--- src/rtl/w5300_pkg.sv ---
// w5300_pkg: W5300 register map and bus operation encodings
package w5300_pkg;

    localparam logic OP_RD = 1'b0;
    localparam logic OP_WR = 1'b1;

    localparam logic [9:0] IR_ADDR      = 10'h002;
    localparam logic [9:0] SN_BASE      = 10'h200;
    localparam logic [9:0] SN_IR_OFS    = 10'h006;
    localparam logic [9:0] SN_SSR_OFS   = 10'h008;
    localparam logic [9:0] SN_RSR0_OFS  = 10'h028;
    localparam logic [9:0] SN_RSR2_OFS  = 10'h02A;

    // each socket owns a 0x40 window above SN_BASE
    function automatic logic [9:0] sn_reg(input int n, input logic [9:0] ofs);
        return SN_BASE + 10'(n * 64) + ofs;
    endfunction

endpackage

--- src/rtl/w5300_poll_timer.sv ---
// w5300_poll_timer: free-running poll interval counter with reload and expiry flag
module w5300_poll_timer #(
    parameter int POLL_CYCLES = 1000
) (
    input  logic clk,
    input  logic rst,
    input  logic en_i,
    input  logic reload_i,
    output logic expired_o
);

    localparam int W = $clog2(POLL_CYCLES);
    localparam logic [W-1:0] LAST = W'(POLL_CYCLES - 1);

    logic [W-1:0] cnt_q, cnt_d;

    // saturates at LAST so a poll longer than the interval still starts the next one promptly
    always_comb cnt_d = (reload_i || !en_i) ? '0 : (cnt_q == LAST) ? cnt_q : cnt_q + W'(1);

    always_ff @(posedge clk) begin
        if (rst) cnt_q <= '0;
        else     cnt_q <= cnt_d;
    end

    assign expired_o = en_i && (cnt_q == LAST);

endmodule

--- src/rtl/w5300_status_reader.sv ---
// w5300_status_reader: polls W5300 IR and socket N status registers, clearing Sn_IR when set
module w5300_status_reader
    import w5300_pkg::*;
#(
    parameter int N           = 0,
    parameter int POLL_CYCLES = 1000
) (
    input  logic        clk,
    input  logic        rst,
    input  logic        enable,
    input  logic        start,
    output logic        req,
    output logic [10:0] addr,
    output logic [15:0] wr_data,
    input  logic        op_done,
    input  logic [15:0] rd_data,
    output logic [15:0] ir,
    output logic [7:0]  sn_ir,
    output logic [7:0]  sn_ssr,
    output logic [16:0] rx_rsr,
    output logic        valid,
    output logic        busy
);

    localparam logic [2:0] IDLE    = 3'd0;
    localparam logic [2:0] RD_IR   = 3'd1;
    localparam logic [2:0] RD_SIR  = 3'd2;
    localparam logic [2:0] CLR_SIR = 3'd3;
    localparam logic [2:0] RD_SSR  = 3'd4;
    localparam logic [2:0] RD_RSR0 = 3'd5;
    localparam logic [2:0] RD_RSR2 = 3'd6;
    localparam logic [2:0] DONE    = 3'd7;

    localparam logic [9:0] A_SIR  = sn_reg(N, SN_IR_OFS);
    localparam logic [9:0] A_SSR  = sn_reg(N, SN_SSR_OFS);
    localparam logic [9:0] A_RSR0 = sn_reg(N, SN_RSR0_OFS);
    localparam logic [9:0] A_RSR2 = sn_reg(N, SN_RSR2_OFS);

    logic [2:0]  state_q, state_d;
    logic [15:0] ir_s_q;
    logic [7:0]  sir_s_q, ssr_s_q;
    logic        rsr0_s_q;
    logic        expired, go;

    assign go = start || (enable && expired);

    w5300_poll_timer #(.POLL_CYCLES(POLL_CYCLES)) u_timer (
        .clk       (clk),
        .rst       (rst),
        .en_i      (enable),
        .reload_i  (state_q == IDLE && go),
        .expired_o (expired)
    );

    assign req     = (state_q != IDLE) && (state_q != DONE);
    assign busy    = req;
    assign valid   = state_q == DONE;
    assign wr_data = (state_q == CLR_SIR) ? {8'h00, sir_s_q} : 16'h0000;

    always_comb begin
        addr = (state_q == RD_IR)   ? {OP_RD, IR_ADDR} :
               (state_q == RD_SIR)  ? {OP_RD, A_SIR}   :
               (state_q == CLR_SIR) ? {OP_WR, A_SIR}   :
               (state_q == RD_SSR)  ? {OP_RD, A_SSR}   :
               (state_q == RD_RSR0) ? {OP_RD, A_RSR0}  :
               (state_q == RD_RSR2) ? {OP_RD, A_RSR2}  : {OP_RD, 10'h000};
    end

    always_comb begin
        state_d = state_q;
        case (state_q)
            IDLE:    if (go) state_d = RD_IR;
            RD_IR:   if (op_done) state_d = RD_SIR;
            RD_SIR:  if (op_done) state_d = (rd_data[7:0] != 8'h00) ? CLR_SIR : RD_SSR;
            CLR_SIR: if (op_done) state_d = RD_SSR;
            RD_SSR:  if (op_done) state_d = RD_RSR0;
            RD_RSR0: if (op_done) state_d = RD_RSR2;
            RD_RSR2: if (op_done) state_d = DONE;
            default: state_d = IDLE;
        endcase
    end

    // outputs load together on the final read so they are coherent while valid is high
    always_ff @(posedge clk) begin
        if (rst) begin
            state_q  <= IDLE;
            ir_s_q   <= '0;
            sir_s_q  <= '0;
            ssr_s_q  <= '0;
            rsr0_s_q <= 1'b0;
            ir       <= '0;
            sn_ir    <= '0;
            sn_ssr   <= '0;
            rx_rsr   <= '0;
        end else begin
            state_q <= state_d;
            if (op_done) begin
                case (state_q)
                    RD_IR:   ir_s_q   <= rd_data;
                    RD_SIR:  sir_s_q  <= rd_data[7:0];
                    RD_SSR:  ssr_s_q  <= rd_data[7:0];
                    RD_RSR0: rsr0_s_q <= rd_data[0];
                    RD_RSR2: begin
                        ir     <= ir_s_q;
                        sn_ir  <= sir_s_q;
                        sn_ssr <= ssr_s_q;
                        rx_rsr <= {rsr0_s_q, rd_data};
                    end
                    default: ;
                endcase
            end
        end
    end

endmodule
--- config.mk ---
export PLATFORM = asap7
export DESIGN_NAME = w5300_status_reader
export DESIGN_NICKNAME = d
export VERILOG_FILES = /design/src/rtl/w5300_pkg.sv /design/src/rtl/w5300_poll_timer.sv /design/src/rtl/w5300_status_reader.sv
export SDC_FILE = /design/constraint.sdc
export NUM_CORES = 1
export LEC_CHECK = 0
export BUFFER_PORTS_ARGS = -buffer_cell BUFx2_ASAP7_75t_R
export CAP_MARGIN = 40
export CORE_MARGIN = 1.2
export CORE_UTILIZATION = 41
export CORNER = WC
export CTS_CLUSTER_DIAMETER = 10
export DETAILED_ROUTE_END_ITERATION = 8
export HOLD_SLACK_MARGIN = 12.0
export PLACE_DENSITY = 0.75
export RECOVER_POWER = 50
export SYNTH_ARGS = -nofsm -noshare
export SYNTH_HDL_FRONTEND = slang
export SYNTH_SLANG_ARGS = --single-unit
export TNS_END_PERCENT = 30
--- constraint.sdc ---
# times in ps, capacitances in fF
create_clock -name clk -period 422 [get_ports clk]
set_clock_uncertainty 5 [all_clocks]
set_input_delay 84.4 -clock clk [delete_from_list [all_inputs] [get_ports clk]]
set_output_delay 84.4 -clock clk [all_outputs]
set_load 2 [all_outputs]
==> impl_results.md, run 1 <==
* Share of layout cells above drive strength 1 at ~41%
* Seq cells post-synth at 95
* Min-Delay Path Depth at 3
* Flop2flop setup slack at about 6.1 ps
* Hold path endpoint: state_q[2]
* Crit Path Class: reg -> out
* Post-synth top area share at a little over two fifths
* Via-to-Cell Ratio at about 6.6
* Largest net degree at the start of global routing at 56
* Adder-Cell Fraction of Synth Area at 0%
* Post-Route WL at roughly 1.3 mm
* M3 WL at roughly 630 µm
* Distinct cell type count after synthesis at 22
* Worst slack, placed at 21.0 ps
* RSZ-0062 raised after global routing: yes
* Tightest Pin Transition at around 130 ps
* Crit end category: output port
* Final setup viols at 16
* Synth top area cells: DFFHQNx1 42%, OA211x2 15%, BUFx2 14%
* FP Rows at 46
* DR pass1 iterations at 4
* CTS sink cnt at between 90 and 100
* CP Cell Sequence: BUFx3 > OR3x1 > AND2x2 > BUFx3
* VDD IR max at roughly 2400 µV
* Die Wd at 15.1 µm
* Root buf cell: BUFx4
* CP max stage cell: DFFHQNx1
* Initial Util at between 40% and 50%
* H-tree levels at 3
* Detail Placement HPWL at 923 µm
* HP Class: in -> reg
* Slew HR at ~59%
* Largest family of logic cells by synthesized area: compound AO/OA/AOI/OAI gates
* M4 wire len at 125 µm
* # DRC at 0
* Final period utilization at 109%
* Sum Neg Setup Slack at -445 ps
* IO Port Bufs at 86
* DRT iter0 DRCs at roughly 100
* Max Root-Sink Buffers at 2
* Critical R2R Capture: sir_s_q[5]
* Compound-Gate Fraction of Synth Area at between 20% and 30%
* CTS tree: built
* Slowest stage delay, CP at 104 ps
* Slew Limit Fails at 0
* Synth Instances at approximately 560
* Failing checks: setup timing
* Final worst slack at -36.7 ps
* Routed wire per std cell at ~1.9 µm
* Leak at 1010 nW
* Seq/Total Area, Yosys at a little over two fifths
* Total CTS buffers at 9
* MaxCap Viol Count at 0
* Tmin final at around 460 ps
* Die area at ~230 µm²
* Status: finished with violations
* Worst path arrival time at ~370 ps
* Worst setup SP type: register
* Cell family contributing the most delay on the critical path: flip-flops
* Synthesized area at around 66 µm²
* Die H at around 15 µm
* Number of buffers and inverters on the critical path at 2
* Final GP Congestion at roughly 0.52
* DRT M2 WL at ~470 µm
* FMAX at 2180 MHz
* CP max FO at 4
* Post-synthesis simple-gate area fraction at a little under an eighth
* Pwr dens at between 7000 and 8000 nW/µm²
* Area Growth Syn to Fin at 7.23%
* Worst R2R Start: state_q[0]
* DR vias at ~4.4k
* Xor/xnor share of the synthesized area at 0.732%
* Hold_sp: rst
* Avg Inst Size Synth at 0.117 µm²
* Worst-skew pair later-pin latency at 97 ps
* Global-route wire length before repair at between 2 and 2.5 mm
* DRT antenna net count at 0
* R2R cell count at 6
* Most used cell, CP: BUFx3
* Synth Warn # at 1
* Leading area contributor after synthesis: DFFHQNx1
* Placeable Area at ~160 µm²
* Number of global-route vias before repair at between 4k and 5k
* Clock slew at reported path FFs at between 40 and 50 ps
* WP data required at 333 ps
* Overflow after GRT at 0
* Final nets at approximately 600
* Ports at 100
* Tot GR Track Use at under 10%
* # diodes at 0
* Final Hold Viols at 0
-- worst min-delay path, delay by kind of cell --
family                 cells  cell delay [ps]
buffers and inverters      2               47
AND/OR/NAND/NOR            1               17
-- cell usage in the layout (no fill, tap or decap) --
cell          netlist  routed
OA21x2              4       4
BUFx4               0       9
OR3x2               0       1
NOR2x1             11      11
XOR2x2              3       3
AOI21x1             1       1
AO21x2              0       1
INVx5               0       1
BUFx10              0       1
BUFx5               0       3
OR4x1               3       3
AND3x1             13      13
OAI21x1             4       4
NAND2x1            34      32
AND2x2              4       4
OA211x2            83      83
NAND2x2             0       2
NAND3x1             1       1
BUFx3               0      18
OR3x1              11      10
INVx1              93      89
OR5x1               1       1
AO21x1             63      62
OR2x2               1       1
BUFx6f              2       6
INVx6               0       1
TIELOx1             1      13
BUFx2             130      89
INVx2               0       4
DFFHQNx2            0       1
CKINVDCx5p33        0       1
DFFHQNx1           95      94
AND3x2              1       1
INVx3               0       2
NOR3x1              2       2
-- cells in the mapped netlist --
master	instances
NAND3x1	1
OA211x2	83
OR5x1	1
NAND2x1	34
OAI21x1	4
OA21x2	4
OR3x1	11
BUFx2	130
AND3x2	1
AND2x2	4
XOR2x2	3
NOR2x1	11
TIELOx1	1
AO21x1	63
BUFx6f	2
AOI21x1	1
OR2x2	1
OR4x1	3
INVx1	93
DFFHQNx1	95
AND3x1	13
NOR3x1	2
-- sequential cells by signal, summed over array words and instances (netlist names) --
register,count
rx_rsr,17
ir,16
ir_s_q,16
u_timer.cnt_q,10
sir_s_q,8
sn_ir,8
sn_ssr,8
ssr_s_q,8
state_q,3
rsr0_s_q,1
-- repair_timing --
item                                    CTS  global route
endpoints found under the setup margin   17            58
pin swaps                                 9             4
hold buffers                              1             0
endpoints found under the hold margin     1             0
setup buffers                             7             1
gates resized for setup                  25             2
-- where the power goes --
group | internal (mW) | switching [mW] | total (mW) | leakage [nW]
logic | 0.0730 | 0.0763 | 0.150 | 743
registers | 0.241 | 0.0130 | 0.254 | 242
clock network | 0.0455 | 0.0727 | 0.118 | 27.9
total | 0.359 | 0.162 | 0.523 | 1010
-- worst max path at each step --
stage / depth (start not counted) / to / from
6_report: 4 / req / state_q[1]
5_1_grt: 4 / req / state_q[1]
3_5_place_dp: 3 / wr_data[7] / state_q[0]
2_1_floorplan: 7 / u_timer.cnt_q[8] / u_timer.cnt_q[7]
3_3_place_gp: 5 / u_timer.cnt_q[8] / u_timer.cnt_q[6]
4_1_cts: 4 / req / state_q[1]
-- through the flow --
stage	instances	hold slack (ps)	area, µm²	total power [mW]	utilization (%)
floorplan	573	74.2	66.3	0.388	-
finish	664	24.7	70.5	0.523	45.1
global placement	639	96.1	67.3	0.394	43.0
global route	664	19.6	70.5	0.539	45.1
detailed placement	639	99.8	67.3	0.396	43.0
CTS	663	21.6	70.3	0.521	45.0
-- kinds of logic (layout without fill, tap and decap cells) --
kind of cell / count (synthesis) / in the layout
AND/OR/NAND/NOR: 82 / 82
AO/OA/AOI/OAI: 155 / 155
buffers and inverters: 225 / 224
other: 1 / 13
flip-flops: 95 / 95
XOR/XNOR: 3 / 3
-- per-layer routing --
metal | track usage (%) | part of all wire (%)
M3 | 14.0 | 49
M6 | 0 | 0
M4 | 2.69 | 9.8
M2 | 14.9 | 37
M7 | 0 | 0
M5 | 1.92 | 3.5
-- cell type report --
class / instances / area, µm²
clock buffers: 11 / 1.20
clock inverters: 5 / 0.685
fillers: 780 / 85.8
inverters: 93 / 4.13
multi-input cells: 240 / 24.3
flip-flops and latches: 95 / 27.7
well taps: 92 / 2.68
tie cells: 13 / 0.569
repair buffers: 115 / 9.21
Note: power is estimated with default switching activity, not from simulation.
==> run 2, diff against run 1 <==
--- a/config.mk
+++ b/config.mk
@@ -13,8 +13,9 @@
 export CTS_CLUSTER_DIAMETER = 10
 export DETAILED_ROUTE_END_ITERATION = 8
 export HOLD_SLACK_MARGIN = 12.0
-export PLACE_DENSITY = 0.75
+export PLACE_DENSITY = 0.66
 export RECOVER_POWER = 50
+export REMOVE_ABC_BUFFERS = 1
 export SYNTH_ARGS = -nofsm -noshare
 export SYNTH_HDL_FRONTEND = slang
 export SYNTH_SLANG_ARGS = --single-unit
==> impl_results.md, run 2 (synthesized netlist as in run 1, its figures left out) <==
* Crit Path Class: reg -> out
* Pwr dens at 7460 nW/µm² (+0.67%)
* IO Port Bufs at 86 (unchanged)
* Clock slew at reported path FFs at 40 ps (about the same)
* Die area at 227 µm² (unchanged)
* WP data required at 333 ps (about the same)
* Post-Route WL at 1.26 mm (-0.86%)
* Ports at 100 (unchanged)
* Worst setup SP type: register
* Root buf cell: BUFx4
* Share of layout cells above drive strength 1 at 41.9% (+0.67 points)
* Sw Share at 29.7% (-1.3 points)
* Placeable Area at 156 µm² (unchanged)
* Die Wd at 15.1 µm (unchanged)
* Slew HR at 33.9% (-25 points)
* Initial Util at 42.1% (unchanged)
* Internal power at 372 µW (+3.5%)
* Switching power total at 157 µW (-2.8%)
* Tot GR Track Use at 6.72% (-0.17 points)
* Tightest Pin Transition at 211 ps (+78.6 ps)
* Total CTS buffers at 9 (unchanged)
* Routed wire per std cell at 1.88 µm (-2.3%)
* CTS sink cnt at 95 (unchanged)
* Max Root-Sink Buffers at 2 (unchanged)
* FMAX at 2160 MHz (-0.76%)
* Max reg flops at 17 (unchanged)
* Hold_sp: rst
* RSZ-0062 raised after global routing: yes
* Crit path from: state_q[0]
* Most frequent cells in the layout: 101 x BUFx2, 95 x DFFHQNx1, 89 x INVx1, 83 x OA211x2, 62 x AO21x1
* M3 usage at 12.4% (-1.6 points)
* Final Hold Viols at 0 (unchanged)
* Detail Placement HPWL at 876 µm (-5.1%)
* Clock Power Share at 22.2% (-0.4 points)
* DR pass1 iterations at 4 (unchanged)
* CTS tree: built
* Worst R2R Start: u_timer.cnt_q[6]
* Final worst slack at -40.2 ps (-3.52 ps)
* Leak at 1030 nW (+1.3%)
* DRT antenna net count at 0 (unchanged)
* Final GP Congestion at 0.534 (+2.7%)
* Slew Limit Fails at 0 (unchanged)
* Final nets at 599 (+1.9%)
* Overflow after GRT at 0 (unchanged)
* Number of global-route vias before repair at 3980 (-3.9%)
* HP Class: in -> reg
* Die H at 15.1 µm (unchanged)
* Worst hold margin at 25.7 ps (+1.05 ps)
* Largest regs: rx_rsr (17), ir (16), ir_s_q (16)
* Routing usage on M2 at 15.4% (+0.50 points)
* Largest net degree at the start of global routing at 50 (-11%)
* FP Rows at 46 (unchanged)
* Worst path arrival time at 373 ps (+4 ps)
* CP max FO at 5 (+1)
* Commonest non-fill, non-tap cell in the layout: BUFx2
* Via-to-Cell Ratio at 6.60 (+0.32%)
* # diodes at 0 (unchanged)
* M4 Use GR at 2.84% (+0.16 points)
* Area Growth Syn to Fin at 8.16%
* Tmin final at 462 ps (+3.52 ps)
* Failing checks: setup timing
* Worst-skew pair later-pin latency at 95 ps (-2 ps)
* Placed Instances at 642 (+0.47%)
* Final non-filler cell total at 674 (+1.5%)
* DR vias at 4450 (+1.8%)
* DRT iter0 DRCs at 106 (+1.9%)
* Final setup viols at 18 (+2)
* MaxCap Viol Count at 0 (unchanged)
* Global-route wire length before repair at 1.96 mm (-3.4%)
* Final period utilization at 110% (+0.83 points)
* Largest reg by FF count: rx_rsr
* Comb pwr share at 30.0% (+1.3 points)
* Busiest grt layer: M2
* Sequential Power Share at 47.8% (-0.8 points)
* Filler cell count at 791 (+1.4%)
* VDD IR max at 1780 µV (-26%)
* # DRC at 0 (unchanged)
* Status: finished with violations
* H-tree levels at 3 (unchanged)
* Crit end category: output port
run 2: changes by cell type in the layout (fill, tap and decap cells not counted), sizes merged:
cell	delta
OR3	+1
INV	-2
BUF	+12
CKINVDC	-1
run 2: metrics by stage:
| stage | setup TNS [ps] | power [mW] | util, % | cell area [µm²] | setup WS [ps] |
|---|---|---|---|---|---|
| floorplan | -26091 | 0.363 | - | 56.5 | -358 |
| global placement | 0 | 0.397 | 43.1 | 67.4 | 30.6 |
| detailed placement | 0 | 0.398 | 43.1 | 67.4 | 26.8 |
| CTS | -610 | 0.523 | 44.8 | 70.1 | -44.2 |
| global route | -782 | 0.548 | 45.5 | 71.1 | -54.4 |
| finish | -505 | 0.531 | 45.5 | 71.1 | -40.2 |
run 2: critical path: stages (launching register included):
cell	delay, ps
DFFHQNx1	104
BUFx3	48
OR3x1	53
AND2x2	44
BUFx6f	29
run 2: cell type report:
type	instances	area [µm²]	share of cell area [%]
Clock buffer	13	1.52	2.13
Timing Repair Buffer	125	9.94	14.0
Multi-Input combinational cell	241	24.4	34.3
Sequential cell	95	27.7	39.0
Tap cell	92	2.68	3.77
Tie cell	13	0.569	0.800
Clock inverter	2	0.146	0.205
Inverter	93	4.14	5.82
run 2: power by group through the flow:
stage	Combinational [mW]	Clock, mW	Sequential, mW
floorplan	0.0984	0	0.265
global placement	0.133	0	0.263
detailed placement	0.135	0	0.263
CTS	0.149	0.120	0.254
global route	0.167	0.126	0.255
finish	0.159	0.118	0.254
run 2: final timing paths:
path | endpoint | slack, ps | cells after the start
max | busy | -40 | 4
min | state_q[2] | 26 | 3
max reg2reg | u_timer.cnt_q[8] | -5 | 5
min reg2reg | u_timer.cnt_q[6] | 99 | 2
run 2: per-layer routing:
metal / share of wire [%] / vias to the layer above / wire length, µm
M1: - / 1757 / -
M2: 41 / 2374 / 522
M3: 44 / 268 / 553
M4: 11 / 51 / 142
M5: 3.6 / 0 / 45
M6: 0 / 0 / 0
M7: 0 / - / 0
run 2: what timing repair did:
action,CTS,global route
pin swaps,3,4
hold buffers,1,0
gates resized for setup,23,10
setup buffers,6,9
gates cloned,1,0
setup endpoints to repair,17,17
hold endpoints to repair,1,0
